`config.mk`:
```
export PLATFORM = ihp-sg13g2
export DESIGN_NAME = reg_view_selector
export DESIGN_NICKNAME = d
export VERILOG_FILES = /design/src/rtl/reg_view_pkg.sv /design/src/rtl/key_debounce.sv /design/src/rtl/reg_view_selector.sv
export SDC_FILE = /design/constraint.sdc
export NUM_CORES = 1
export LEC_CHECK = 0
export BUFFER_PORTS_ARGS = -buffer_cell sg13g2_buf_2
export CAP_MARGIN = 20
export CORE_ASPECT_RATIO = 1.1
export CORE_MARGIN = 20
export CORE_UTILIZATION = 23
export CTS_BUF_LIST = sg13g2_buf_8 sg13g2_buf_16
export DETAILED_ROUTE_END_ITERATION = 12
export GPL_TIMING_DRIVEN = 0
export PLACE_DENSITY_LB_ADDON = 0.05
export SKIP_CTS_REPAIR_TIMING = 1
export SLEW_MARGIN = 20
export SYNTH_ARGS = -nofsm -noshare
export SYNTH_HDL_FRONTEND = slang
export SYNTH_SLANG_ARGS = --single-unit
```
`constraint.sdc`:
```
create_clock -name clk -period 3.6 [get_ports clk]
set_input_delay 0.18 -clock clk [delete_from_list [all_inputs] [get_ports clk]]
set_output_delay 0.18 -clock clk [all_outputs]
set_load 0.03 [all_outputs]
```
`src/rtl/reg_view_pkg.sv`:
```
// Shared types and constants for the register viewer front-end.
package reg_view_pkg;

  localparam int REG_ADDR_W = 5;
  localparam int REG_DATA_W = 32;
  localparam int NUM_REGS   = 32;

  localparam logic [REG_ADDR_W-1:0] LAST_REG = REG_ADDR_W'(NUM_REGS - 1);

  typedef enum logic {
    IDLE   = 1'b0,
    SAMPLE = 1'b1
  } view_state_t;

  // Step the register index by one key event, wrapping around the register file.
  // Opposing events cancel so that a simultaneous next+prev leaves the index alone.
  function automatic logic [REG_ADDR_W-1:0] step_index(
    input logic [REG_ADDR_W-1:0] idx,
    input logic                  go_next,
    input logic                  go_prev
  );
    logic [REG_ADDR_W-1:0] res;
    res = idx;
    if (go_next && !go_prev) begin
      res = (idx == LAST_REG) ? '0 : idx + REG_ADDR_W'(1);
    end else if (go_prev && !go_next) begin
      res = (idx == '0) ? LAST_REG : idx - REG_ADDR_W'(1);
    end
    return res;
  endfunction

endpackage

```
`src/rtl/key_debounce.sv`:
```
// Push-button conditioner: two-flop synchronizer, stability counter and a
// one-cycle press pulse on each accepted released-to-pressed transition.
module key_debounce #(
  parameter int DEBOUNCE_CYCLES = 500000
) (
  input  logic clk,
  input  logic rst,
  input  logic key_n,
  output logic press
);

  localparam int CNT_W = (DEBOUNCE_CYCLES > 1) ? $clog2(DEBOUNCE_CYCLES) : 1;
  localparam logic [CNT_W-1:0] CNT_LAST = CNT_W'(DEBOUNCE_CYCLES - 1);

  logic             key_sync_p0;
  logic             key_sync_p1;
  logic             level;
  logic [CNT_W-1:0] stable_cnt;

  // Bring the raw key into the clock domain; idle level is released (1).
  always_ff @(posedge clk or posedge rst) begin
    if (rst) begin
      key_sync_p0 <= 1'b1;
      key_sync_p1 <= 1'b1;
    end else begin
      key_sync_p0 <= key_n;
      key_sync_p1 <= key_sync_p0;
    end
  end

  // Accept a new level only after it has persisted; any bounce back restarts the count.
  always_ff @(posedge clk or posedge rst) begin
    if (rst) begin
      level      <= 1'b1;
      stable_cnt <= '0;
      press      <= 1'b0;
    end else begin
      press <= 1'b0;
      if (key_sync_p1 != level) begin
        if (stable_cnt == CNT_LAST) begin
          level      <= key_sync_p1;
          stable_cnt <= '0;
          // Only the falling (pressed) edge is an event; release is silent.
          press      <= ~key_sync_p1;
        end else begin
          stable_cnt <= stable_cnt + CNT_W'(1);
        end
      end else begin
        stable_cnt <= '0;
      end
    end
  end

endmodule

```
`src/rtl/reg_view_selector.sv`:
```
// Register viewer front-end: turns the next/prev keys into a register index,
// drives the register-file debug port and captures the selected value, with a
// periodic re-sample so the display follows the running program.
module reg_view_selector
  import reg_view_pkg::*;
#(
  parameter int DEBOUNCE_CYCLES = 500000,
  parameter int REFRESH_CYCLES  = 5000000
) (
  input  logic        clk,
  input  logic        rst,
  input  logic        key_next_n,
  input  logic        key_prev_n,
  output logic [4:0]  rf_rd_addr,
  input  logic [31:0] rf_rd_data,
  output logic [31:0] reg_data,
  output logic [4:0]  reg_index,
  output logic        valid
);

  localparam int RF_W = (REFRESH_CYCLES > 1) ? $clog2(REFRESH_CYCLES) : 1;
  localparam logic [RF_W-1:0] REFRESH_LAST = RF_W'(REFRESH_CYCLES - 1);

  logic            press_next;
  logic            press_prev;
  logic            pend_next;
  logic            pend_prev;
  view_state_t     state;
  view_state_t     state_nxt;
  logic            consume;
  logic            capture;
  logic [RF_W-1:0] refresh_cnt;
  logic            refresh_done;

  key_debounce #(
    .DEBOUNCE_CYCLES(DEBOUNCE_CYCLES)
  ) u_key_next (
    .clk   (clk),
    .rst   (rst),
    .key_n (key_next_n),
    .press (press_next)
  );

  key_debounce #(
    .DEBOUNCE_CYCLES(DEBOUNCE_CYCLES)
  ) u_key_prev (
    .clk   (clk),
    .rst   (rst),
    .key_n (key_prev_n),
    .press (press_prev)
  );

  assign refresh_done = (refresh_cnt == REFRESH_LAST);

  // Hold each press until the FSM consumes it; a fresh press outranks a clear so none is lost.
  always_ff @(posedge clk or posedge rst) begin
    if (rst) begin
      pend_next <= 1'b0;
      pend_prev <= 1'b0;
    end else begin
      if (press_next) begin
        pend_next <= 1'b1;
      end else if (consume) begin
        pend_next <= 1'b0;
      end
      if (press_prev) begin
        pend_prev <= 1'b1;
      end else if (consume) begin
        pend_prev <= 1'b0;
      end
    end
  end

  // FSM state register.
  always_ff @(posedge clk or posedge rst) begin
    if (rst) begin
      state <= IDLE;
    end else begin
      state <= state_nxt;
    end
  end

  // Next-state and control: key events win over the periodic refresh.
  always_comb begin
    state_nxt = state;
    consume   = 1'b0;
    capture   = 1'b0;
    case (state)
      IDLE: begin
        if (pend_next || pend_prev) begin
          consume   = 1'b1;
          state_nxt = SAMPLE;
        end else if (refresh_done) begin
          state_nxt = SAMPLE;
        end
      end
      SAMPLE: begin
        capture   = 1'b1;
        state_nxt = IDLE;
      end
      default: begin
        state_nxt = IDLE;
      end
    endcase
  end

  // Count idle cycles up to the refresh point and hold there until a sample clears it.
  always_ff @(posedge clk or posedge rst) begin
    if (rst) begin
      refresh_cnt <= '0;
    end else if (capture) begin
      refresh_cnt <= '0;
    end else if ((state == IDLE) && !refresh_done) begin
      refresh_cnt <= refresh_cnt + RF_W'(1);
    end
  end

  // Read address moves one cycle ahead of the capture so the register file has a full period.
  always_ff @(posedge clk or posedge rst) begin
    if (rst) begin
      rf_rd_addr <= '0;
    end else if (consume) begin
      rf_rd_addr <= step_index(rf_rd_addr, pend_next, pend_prev);
    end
  end

  // Capture the register contents and the index they belong to as one consistent pair.
  always_ff @(posedge clk or posedge rst) begin
    if (rst) begin
      reg_data  <= '0;
      reg_index <= '0;
      valid     <= 1'b0;
    end else if (capture) begin
      reg_data  <= rf_rd_data;
      reg_index <= rf_rd_addr;
      valid     <= 1'b1;
    end
  end

endmodule

```
# After elaboration in Yosys (flattened, before gate mapping)
# Cells that the tools add are included.
# classes
n_addsub	5
eq_ne	6
n_mux	23
n_bitwise	3
reduce_logical	15
# ops
operator	n
two-way mux 19 bit	4
two-way mux 23 bit	2
adder 19 x 1 -> 19 bit, second input constant	2
equality test 19 bit, second input constant	2
adder 23 x 1 -> 23 bit, second input constant	1
equality test 23 bit, second input constant	1
two-way mux 5 bit	4
two-way mux 1 bit	12
nonzero test 2 bit	4
AND reduction 2 bit	3
adder 5 x 1 -> 5 bit, second input constant	1
equality test 5 bit, second input constant	1
logical NOT 5 bit	1
subtractor 5 x 1 -> 5 bit, second input constant	1
logical AND 1 bit	3
logical NOT 1 bit	3
NOT 1 bit	3
!= test 1 bit	2
one-hot mux 1 bit (2 select lines)	1
logical OR 1 bit	1
# totals
reg_bits	115
input_bits	36
output_inout_bits	43
elab_cells	70

# Depth between registers and ports, before layout
# Gate-level depths: netlist of run 1.
# depth
ltp_word	5
ltp_mapped	7
mapped_depth_nobuf	5

# By module
# A second synthesis of run 1 with hierarchy kept.
# unflattened
cells_unflattened	467
area_unflattened_um2	9581.8
# modules_own_cells
mod	instances	cells_each	area_per_inst_um2	seq_area_each_um2
reg_view_selector	1	249	5546.6	3380.2
key_debounce	2	109	2017.6	1126.7

# Worst setup path after synthesis of run 1
# OpenSTA, ideal clock, no wires.
# synth_path
path_kind	reg-to-reg
from	register refresh_cnt[0]
to	register refresh_cnt[21]
setup_ns	0.120
arrival_ns	1.079
slack_ns	2.401
path_stages_with_launch	7
n_path_buf	1
synth_period_minus_slack_ns	1.199
path_cell_list	dfrbpq_1 -> buf_8 -> nand4_1 -> nor4_2 -> nand4_1 -> xor2_1 -> nor2_2
# synth_between
elab_chain_len	4
elab_cells_between_ends	7
cone_classes	1 x add/sub; 1 x eq/ne; 2 x mux; 3 x reduce/logical
# synth_rtl
item	line_no	source
start, declared	reg_view_selector.sv:32	logic [RF_W-1:0] refresh_cnt;
start signal, assigned	reg_view_selector.sv:114	refresh_cnt <= refresh_cnt + RF_W'(1);
branches (longest 4 deep; another with adder 23 x 1 -> 23 bit)	n/a	
# Parallel ways; which one is timed is not known. The select of a mux whose other input is x is not followed.
# A chain may end at the register's enable or synchronous reset.

# Worst setup path after layout of run 1
# Ends and elaborated chain as after synthesis.

==> results of run 1 <==
## stage by stage
stage / util (%) / instances
2_1_floorplan: - / 456
3_3_place_gp: 25.18 / 534
3_5_place_dp: 25.71 / 563
4_1_cts: 29.67 / 625
5_1_grt: 31.06 / 659
6_report: 31.06 / 659
## logic make-up after synthesis
| logic type | count (synthesis) | share of synthesized area, % |
|---|---|---|
| simple gates | 180 | 17.45 |
| flops | 115 | 60.46 |
| xor+xnor | 63 | 9.813 |
| buf+inv | 46 | 3.446 |
| mux | 38 | 7.399 |
| compound gates | 14 | 1.441 |
## worst max path at each step
stage,end,startpoint,slack [ns]
final,refresh_cnt[21],refresh_cnt[0],2.11
after global routing,refresh_cnt[22],refresh_cnt[4],1.99
after CTS,refresh_cnt[22],refresh_cnt[0],2.14
after detailed placement,reg_data[5],rst,2.11
after global placement,refresh_cnt[10],rst,0.16
after floorplan,pend_next,rst,1.24
## worst max-delay path, delay by kind of cell (launching register included)
kind | cells | cell delay (ns)
flops | 1 | 0.18
simple gates | 4 | 0.96
xor+xnor | 1 | 0.14
buf+inv | 1 | 0.08
## flip-flops by register name (all words and copies together) (netlist names)
name and flops:
reg_index 5, pend_prev 1, valid 1, pend_next 1, u_key_next.key_sync_p1 1, refresh_cnt 23
u_key_next.press 1, u_key_prev.stable_cnt 19, u_key_next.stable_cnt 19, u_key_prev.key_sync_p1 1, u_key_prev.key_sync_p0 1, rf_rd_addr 5
reg_data 32, u_key_next.level 1, u_key_prev.level 1, u_key_next.key_sync_p0 1, state 1, u_key_prev.press 1
## cell usage after synthesis, types with 3 or more instances
library cell,number
nand3_1,19
nor2_1,68
nor4_1,13
mux2_1,38
and4_1,4
a21oi_1,6
nand2_1,23
buf_1,27
nor3_1,6
nand4_1,26
nand2b_1,3
or2_1,3
o21ai_1,6
xor2_1,38
dfrbpq_1,115
xnor2_1,25
inv_1,17
## layer usage
layer   routed length, µm  share of wire, %
Metal5                  0                 0
Metal4                 39              0.21
Metal3               8396                46
Metal2               9783                54
## power by group through the flow
stage               Clock, µW  Sequential (µW)  Combinational (µW)
finish                   1840             1740                69.3
global route             1950             1740                76.9
CTS                      1880             1740                48.8
detailed placement          0             1750                48.5
global placement            0             1760                41.1
floorplan                   0             1760                20.1
## layout make-up
class | count | area (µm²) | area share [%]
timing repair buffer | 141 | 1473 | 11.91
multi-input combinational | 295 | 3364 | 27.20
clock buffer | 49 | 1504 | 12.16
sequential | 115 | 5634 | 45.55
buffer | 29 | 228.6 | 1.849
inverter | 17 | 92.53 | 0.7482
clock inverter | 13 | 70.76 | 0.5722
==> summary.md, run 1 <==
| Metric | Value |
|---|---|
| Yosys reg bits | 115 |
| Endpoints failing hold | 0 |
| Tightest Pin Transition | 0.4496 ns |
| Gpl congestion | around 0.50 |
| Pre-CTS setup slack | 2.105 ns |
| Final Critical Period | around 1.5 ns |
| Sequential Power Share | 47.6% |
| Mapped Cells | 456 |
| Worst Skew | 0.004212 ns |
| Fin crit share | 41.36% |
| GR Util Metal4 | 0% |
| Register area share after synthesis | between 60% and 70% |
| CTS tree | done |
| CP max stage delay | around 0.45 ns |
| Antenna diodes | 0 |
| CP Cell Sequence | buf_8 > nand4_1 > nor4_2 > nand4_1 > xor2_1 > nor2_2 |
| CP Class | reg2reg |
| Top_reg_cell synth | dfrbpq_1 |
| Hold Crit Start | u_key_next.key_sync_p0 |
| Total Power | 3651 µW |
| Hold Path Class | reg2reg |
| Total GRT Usage | between 4 and 5% |
| I/O pin cnt | 79 |
| RSZ-0062 raised after global routing | no |
| Sw Share | 15.17% |
| Post-Place Cell Area | 10240 µm² |
| Clock Tree Root | buf_8 |
| Initial Util | 23.40% |
| Die W | 231.9 µm |
| Post-route ant nets | 0 |
| Crit. End Element | register |
| Setup violators final | 0 |
| DRC | 0 |
| Max-cap violations | 0 |
| Max-slew headroom | 82.07% |
| Largest net degree at the start of global routing | 17 |
| Hold Worst Slack | 0.1925 ns |
| Routed wire length | roughly 18 mm |
| Share of cells above drive strength 1 | between 20% and 30% |
| DP HPWL | between 10 and 15 mm |
| Max clock buf depth | 3 |
| Sink Count | 115 |
| H-tree depth | 5 |
| Core area | 39820 µm² |
| Final Net Count | 684 |
| Yosys top cell by area | dfrbpq_1 |
| Commonest non-fill, non-tap cell in the layout | dfrbpq_1 |
| CP Data Arrival Time | 1.74 ns |
| Tapcells | 0 |
| # port buffers | 78 |
| Power per cell area | 295.3 nW/µm² |
| Failing checks | max-fanout violations |
| CTS clk-pin slew, worst paths | 0.02 ns |
| Cell area after layout | approximately 12000 µm² |
| Fmax | 671.6 MHz |
| P_int | around 3100 µW |
| Worst Hold End | u_key_next.key_sync_p1 |
| Max-fanout violation count | 1 |
| Startpoint Class | register |
| Die span in y | 251.1 µm |
| GR Metal2 Demand/Resource | 10.40% |
| Global Route Metal3 Usage | approximately 7.1% |
| Pre-antenna DRT Iters | 4 |
| Final max-slew violation count | 0 |
| Post-synthesis average cell area | 20.44 µm² |
| Post-synth cell types | 28 |
| RR Startpoint | refresh_cnt[0] |
| GR peak layer | Metal2 |
| Fin Setup TNS | 0 ns |
| Most frequent CP cell | nand4_1 |
| DR WL/cell | 27.65 µm |
| Synth area leaders | dfrbpq_1 60%, mux2_1 7.4%, xor2_1 5.9% |
| CTS buffer count | 49 |
| Antenna violations before repair | 0 |
| Die area | roughly 58000 µm² |
| Worst-path fanout max | 8 |
| Vias in the first global route | 4071 |
| Via-to-Cell Ratio | 5.672 |
| Global-route wire length before repair | 28.04 mm |
| Total nets after synthesis | 492 |
| FF-to-FF setup slack | 2.11 ns |
| Result of the run | finished, violations left |
| Leak | 1.799 µW |
| Share of the synthesized area in the top cell type | 60.46% |
| Area Growth Syn to Fin | 32.71% |
| Fillers | roughly 2600 |
| Syn. warnings | 1 |
| Post-route worst setup slack | about 2.1 ns |
| Combinational power share | 1.9% |
| Grt ovf | 0 |
| Netlist Area Pre-Place | 9319 µm² |
| R2r worst-path depth | 6 |
| Clock power share | 50.5% |
| Core Rows | 55 |
| DRT iter0 DRCs | 144 |
| Net Switching | roughly 550 µW |
| CP max-delay cell | nor4_2 |
| Worst reg2reg endpoint | refresh_cnt[21] |
| Detailed-route via count | 3738 |
| Worst IR Drop VDD | 0.003618 V |
| Worst skew pair latency | approximately 0.37 ns |
| Most frequent cells in the layout | 115 x dfrbpq_1, 79 x buf_2, 68 x nor2_1 |
| WHS Path Cells | 0 |
| CP required | 3.85 ns |
Note: power is estimated with default switching activity, not from simulation.
==> run 2, diff against run 1 <==
==> constraint.sdc (replaced) <==
create_clock -name clk -period 1.3 [get_ports clk]
set_input_delay 0.065 -clock clk [delete_from_list [all_inputs] [get_ports clk]]
set_output_delay 0.065 -clock clk [all_outputs]
set_load 0.03 [all_outputs]
==> run 2 against run 1 <==
  * Routed wire length about the same
  * Largest cell class unchanged
  * Clock-buffer cell count is the same
  * The run still ends with max-fanout violations unresolved
  * Via count up 3.5%
  * Cell count rose by 3.2%
  * Register-to-register slack got worse by 2.0 ns
  * Hold slack lost 0.025 ns
  * Highest routed layer unchanged
  * Clock power grew to 2.8 times the previous value
  * Final area grew 2.3%
  * Utilization up 0.72 points
  * Critical path depth is 1 higher
==> summary.md, run 2 (same netlist as run 1, synthesis figures left out) <==
| Metric | Value |
|---|---|
| Share of cells above drive strength 1 | 22.94% (+2.5 points) |
| Clock Tree Root | buf_8 |
| Worst Skew | 0.01337 ns (+0.009161 ns) |
| Power per cell area | 799.8 nW/µm² (+170%) |
| CP max stage delay | 0.23 ns (-0.22 ns) |
| Commonest non-fill, non-tap cell in the layout | dfrbpq_1 |
| Tapcells | 0 (unchanged) |
| R2r worst-path depth | 7 (+1) |
| Leak | 1.773 µW (-1.4%) |
| CTS clk-pin slew, worst paths | 0.02 ns (about the same) |
| CP Cell Sequence | nand4_1 > buf_1 > nor3_2 > buf_8 > nand4_1 > xor2_1 > nor2_1 |
| Grt ovf | 0 (unchanged) |
| CP required | 1.54 ns (-2.31 ns) |
| CP Class | reg2reg |
| Pre-antenna DRT Iters | 3 (-1) |
| Cell area after layout | 12650 µm² (+2.3%) |
| Max-fanout violation count | 1 (unchanged) |
| Post-Place Cell Area | 10240 µm² (about the same) |
| FF-to-FF setup slack | 0.09 ns (-2.02 ns) |
| RR Startpoint | u_key_prev.stable_cnt[0] |
| Worst-path fanout max | 7 (-1) |
| Core Rows | 55 (unchanged) |
| Worst skew pair latency | 0.37 ns (about the same) |
| I/O pin cnt | 79 (unchanged) |
| Fin crit share | 92.89% (+52 points) |
| Startpoint Class | register |
| CP max-delay cell | dfrbpq_1 |
| DRT iter0 DRCs | 118 (-18%) |
| Most frequent CP cell | nand4_1 |
| H-tree depth | 5 (unchanged) |
| Routed wire length | 18.23 mm (about the same) |
| Final max-slew violation count | 0 (unchanged) |
| Vias in the first global route | 4138 (+1.6%) |
| Reg area | 5634 µm² (unchanged) |
| Global-route wire length before repair | 27.77 mm (-0.98%) |
| Total GRT Usage | 4.206% (-0.083 points) |
| Setup violators final | 0 (unchanged) |
| Tightest Pin Transition | 0.2501 ns (-0.1995 ns) |
| DP HPWL | 12.98 mm (-1.7%) |
| Die span in y | 251.1 µm (unchanged) |
| Worst setup startpoint | u_key_prev.stable_cnt[0] |
| DRC | 0 (unchanged) |
| Final Net Count | 705 (+3.1%) |
| RSZ-0062 raised after global routing | no |
| Worst reg2reg endpoint | u_key_prev.stable_cnt[15] |
| Max-cap violations | 0 (unchanged) |
| Die W | 231.9 µm (unchanged) |
| Endpoints failing hold | 0 (unchanged) |
| DR WL/cell | 26.81 µm (-3.0%) |
| Via-to-Cell Ratio | 5.688 (+0.28%) |
| Max clock buf depth | 3 (unchanged) |
| Area of the multi-input gates | 3422 µm² (+1.7%) |
| Fmax | 828.1 MHz (+23%) |
| Failing checks | max-fanout violations |
| Final core utilization | 31.78% (+0.72 points) |
| Largest register FFs | 32 (unchanged) |
| CTS tree | done |
| Fillers | 2631 (+1.4%) |
| Antenna violations before repair | 0 (unchanged) |
| CTS buffer count | 49 (unchanged) |
| Crit. End Element | register |
| Initial Util | 23.40% (unchanged) |
| Most frequent cells in the layout | 115 x dfrbpq_1, 83 x buf_2, 66 x nor2_1 |
| Largest register by flop count | reg_data |
| Post-route ant nets | 0 (unchanged) |
| Final Critical Period | 1.208 ns (-0.2814 ns) |
| Largest net degree at the start of global routing | 17 (unchanged) |
| Max-slew headroom | 90.03% (+8.0 points) |
| Detailed-route via count | 3868 (+3.5%) |
| Core area | 39820 µm² (unchanged) |
| Worst IR Drop VDD | 0.01189 V (+230%) |
| Sink Count | 115 (unchanged) |
| CP Data Arrival Time | 1.44 ns (-0.30 ns) |
| Antenna diodes | 0 (unchanged) |
| Area Growth Syn to Fin | 35.79% |
| Worst setup endpoint | u_key_prev.stable_cnt[15] |
| Largest regs | reg_data: 32 flops, refresh_cnt: 23 flops |
| # port buffers | 78 (unchanged) |
| Result of the run | finished, violations left |
| Hold Path Class | in2reg |
| Gpl congestion | 0.5076 (+1.3%) |
| Die area | 58240 µm² (unchanged) |
[run 2: worst max-delay path: cells and delay by family (launching register included)]
family	cells	cell delay [ns]
xor+xnor	1	0.12
buf+inv	2	0.28
flops	1	0.23
simple gates	4	0.46
[run 2: area by class of cell]
class,instances,area share (%)
flip-flops and latches,115,44.52
multi-input cells,295,27.04
repair buffers,166,13.65
clock buffers,49,11.89
plain buffers,25,1.592
inverters,17,0.7456
clock inverters,13,0.5592
[run 2: how the worst min path moves through the flow]
stage | startpoint | end | slack (ns) | cells after the start
after floorplan | key_next_n | u_key_next.key_sync_p0 | 0.12 | 1
after detailed placement | key_prev_n | u_key_prev.key_sync_p0 | 0.18 | 2
after CTS | key_prev_n | u_key_prev.key_sync_p0 | -0.21 | 2
after global routing | key_next_n | u_key_next.key_sync_p0 | 0.13 | 3
after global placement | key_next_n | u_key_next.key_sync_p0 | 0.18 | 2
final | key_next_n | u_key_next.key_sync_p0 | 0.17 | 3
[run 2: power by group]
part / switching, µW / internal, µW / total [µW]
Clock: 1450 / 3670 / 5120
Combinational: 86.6 / 103 / 189
Sequential: 12.1 / 4800 / 4810
[run 2: per-stage QoR]
stage	std cells	setup WS (ns)	power [µW]	TNS (ns)	hold slack [ns]
after floorplan	456	0.01922	4907	0	0.1158
after global placement	534	-0.6028	4974	-66.56	0.1797
after detailed placement	563	-0.3200	4980	-5.032	0.1778
after CTS	625	-0.3413	10140	-5.424	-0.2081
after global routing	680	0.0003030	10440	0	0.1301
final	680	0.09243	10120	0	0.1677
[run 2: per-layer routing]
metal   wire (µm)  global-route usage [%]  up-vias
Metal2       9598                   9.722     1782
Metal4         18                       0        0
Metal5          0                       0        -
Metal3       8610                   7.358        6
Metal1          -                       -     2080
==> run 3, diff against run 2 <==
--- a/config.mk
+++ b/config.mk
@@ -18,4 +18,5 @@
 export SLEW_MARGIN = 20
 export SYNTH_ARGS = -nofsm -noshare
 export SYNTH_HDL_FRONTEND = slang
+export SYNTH_HIERARCHICAL = 1
 export SYNTH_SLANG_ARGS = --single-unit
==> run 3 against run 2 <==
  * The flow still finishes with violations (max-fanout violations)
  * Largest power group unchanged
  * Global-route usage up 0.31 points
  * Highest routed layer is now Metal5
  * Sequential share of layout area down 1.4 points
  * Synthesized cell count up 2.4%
==> summary.md, run 3 <==
| Metric | Value |
|---|---|
| Most instantiated library cell after synthesis | dfrbpq_1 |
| Worst-path fanout max | 8 (+1) |
| CP Data Arrival Time | 1.46 ns (+0.02 ns) |
| Sink Count | 115 (unchanged) |
| FF-to-FF setup slack | 0.07 ns (-0.02 ns) |
| Die W | 234.6 µm (+1.2%) |
| Total GRT Usage | 4.520% (+0.31 points) |
| Power per cell area | 773.3 nW/µm² (-3.3%) |
| Detailed-route via count | 4164 (+7.7%) |
| DRC | 0 (unchanged) |
| Top_reg_cell synth | dfrbpq_1 |
| R2r worst-path depth | 6 (-1) |
| Final Critical Period | 1.229 ns (+0.02120 ns) |
| Commonest non-fill, non-tap cell in the layout | dfrbpq_1 |
| Post-synthesis average cell area | 20.52 µm² (+0.40%) |
| Netlist Area Pre-Place | 9582 µm² (+2.8%) |
| Vias in the first global route | 4352 (+5.2%) |
| Most frequent CP cell | buf_2 |
| Pre-antenna DRT Iters | 4 (+1) |
| Worst skew pair latency | 0.37 ns (about the same) |
| Crit. End Element | register |
| Final Net Count | 737 (+4.5%) |
| Synth top cells by count | 115 x dfrbpq_1, 44 x mux2_1, 44 x nor2_1 |
| Die area | 59610 µm² (+2.4%) |
| DP HPWL | 14.30 mm (+10%) |
| Final max-slew violation count | 0 (unchanged) |
| Compound-Gate Fraction of Synth Area | 3.333% (+1.9 points) |
| Result of the run | finished, violations left |
| Core area | 40420 µm² (+1.5%) |
| XOR/XNOR share of the synthesized area | 8.029% (-1.8 points) |
| Register area share after synthesis | 58.80% (-1.7 points) |
| Antenna diodes | 0 (unchanged) |
| Crit. path cell count | 6 (-1) |
| Main combinational cell family by area after synthesis | simple AND/OR/NAND/NOR gates |
| Global-route wire length before repair | 30.45 mm (+9.6%) |
| Die span in y | 254.1 µm (+1.2%) |
| Post-synthesis simple-gate area fraction | 18.61% (+1.2 points) |
| Largest register FFs | 32 (unchanged) |
| Max-fanout violation count | 1 (unchanged) |
| Clock Tree Root | buf_8 |
| Share of the synthesized area in the top cell type | 58.80% (-1.7 points) |
| Worst Skew | 0.004259 ns (-0.009114 ns) |
| Routed wire length | 20.26 mm (+11%) |
| Tightest Pin Transition | 0.2627 ns (+0.01263 ns) |
| Startpoint Class | register |
| I/O pin cnt | 79 (unchanged) |
| Antenna violations before repair | 0 (unchanged) |
| Finished Layout Cells | 712 (+4.7%) |
| Area Growth Syn to Fin | 36.79% |
| H-tree depth | 5 (unchanged) |
| Syn. warnings | 5 (+4) |
| Worst path top cell family by delay | simple AND/OR/NAND/NOR gates |
| Via-to-Cell Ratio | 5.848 (+2.8%) |
| # port buffers | 78 (unchanged) |
| Largest regs | reg_data: 32 flops, refresh_cnt: 23 flops |
| Largest register by flop count | reg_data |
| CTS buffer count | 49 (unchanged) |
| Max-slew headroom | 89.52% (-0.50 points) |
| Post-route ant nets | 0 (unchanged) |
| Setup violators final | 0 (unchanged) |
| Total nets after synthesis | 503 (+2.2%) |
| CTS clk-pin slew, worst paths | 0.02 ns (about the same) |
| Worst IR Drop VDD | 0.009670 V (-19%) |
| CP max-delay cell | dfrbpq_1 |
| DRT iter0 DRCs | 158 (+34%) |
| Endpoints failing hold | 0 (unchanged) |
| Largest net degree at the start of global routing | 17 (unchanged) |
| Leak | 1.790 µW (+0.92%) |
| Most frequent cells in the layout | 102 x dfrbpq_1, 98 x buf_2, 60 x buf_1 |
| Fmax | 813.8 MHz (-1.7%) |
| Initial Util | 23.71% (+0.30 points) |
| WP buf/inv | 2 (unchanged) |
| Max-cap violations | 0 (unchanged) |
| Yosys reg bits | 115 (unchanged) |
| Post-synth cell types | 31 (+11%) |
| Fillers | 2635 (+0.15%) |
| CP Class | reg2reg |
| Fin crit share | 94.52% (+1.6 points) |
| Placed Instances | 585 (+3.9%) |
| Core Rows | 55 (unchanged) |
| CP required | 1.53 ns (about the same) |
| Max clock buf depth | 3 (unchanged) |
| Share of cells above drive strength 1 | 26.12% (+3.2 points) |
| Synth area leaders | dfrbpq_1 59%, mux2_1 8.3%, xnor2_1 6.1% |
| DR WL/cell | 28.46 µm (+6.2%) |
| Failing checks | max-fanout violations |
| Hold Path Class | in2async |
| Gpl congestion | 0.4899 (-3.5%) |
| Tapcells | 0 (unchanged) |
| Mapped Cells | 467 (+2.4%) |
| Grt ovf | 0 (unchanged) |
| CTS tree | done |
| CP max stage delay | 0.23 ns (about the same) |
| CP Cell Sequence | nand4_1 > buf_2 > buf_2 > or4_1 > or3_1 > a221oi_1 |
| Yosys top cell by area | dfrbpq_1 |
| Hold Worst Slack | 0.1010 ns (-0.06665 ns) |
| Post-synthesis mux area share | 8.332% (+0.93 points) |
## run 3: path summary, 6_finish.rpt
check,to,start
setup / recovery,refresh_cnt[17],refresh_cnt[7]
hold / removal,u_key_next/stable_cnt[14],rst
setup reg to reg,refresh_cnt[17],refresh_cnt[7]
hold reg to reg,u_key_next/key_sync_p1,u_key_next/key_sync_p0
max in group asynchronous,reg_data[1],rst
min in group clk,u_key_prev/key_sync_p0,key_prev_n
## run 3: power breakdown
part           internal (µW)  switching (µW)  total, µW
Combinational            105            92.4        197
Sequential              4810            13.5       4820
Clock                   3670            1450       5120
## run 3: worst min-delay path: cells and delay by family
kind                   cells  cell delay [ns]
buffers and inverters      3             0.26
## run 3: final cells by class
type | instances | area (µm²) | area share [%]
multi-input combinational | 308 | 3721 | 28.39
timing repair buffer | 183 | 1871 | 14.27
buffer | 17 | 134.3 | 1.024
inverter | 27 | 148.8 | 1.135
clock inverter | 13 | 70.76 | 0.5399
sequential | 115 | 5657 | 43.16
clock buffer | 49 | 1504 | 11.48
## run 3: kinds of logic after synthesis
logic type | Yosys count
buffers and inverters | 44
DFF | 115
and+or+nand+nor | 182
muxes | 44
AOI/OAI and AO/OA | 29
xor gates and xnor gates | 53
## run 3: per-layer routing
metal / wire (µm) / global-route usage (%)
Metal5: 1 / 0
Metal4: 355 / 0.1163
Metal3: 8936 / 7.423
Metal2: 10970 / 10.89
## run 3: per-stage QoR
step            TNS (ns)  setup WS (ns)  cell area, µm²  util [%]  power [µW]
6_report               0        0.07122           13110     32.43       10140
5_1_grt        -0.004042      -0.004042           13110     32.43       10480
4_1_cts           -1.965        -0.1651           12160     30.08       10170
3_5_place_dp      -1.742        -0.1483           10580     26.18        4987
3_3_place_gp      -2.319       -0.05264           10290     25.46        4969
2_1_floorplan          0         0.1561            9584         -        4902
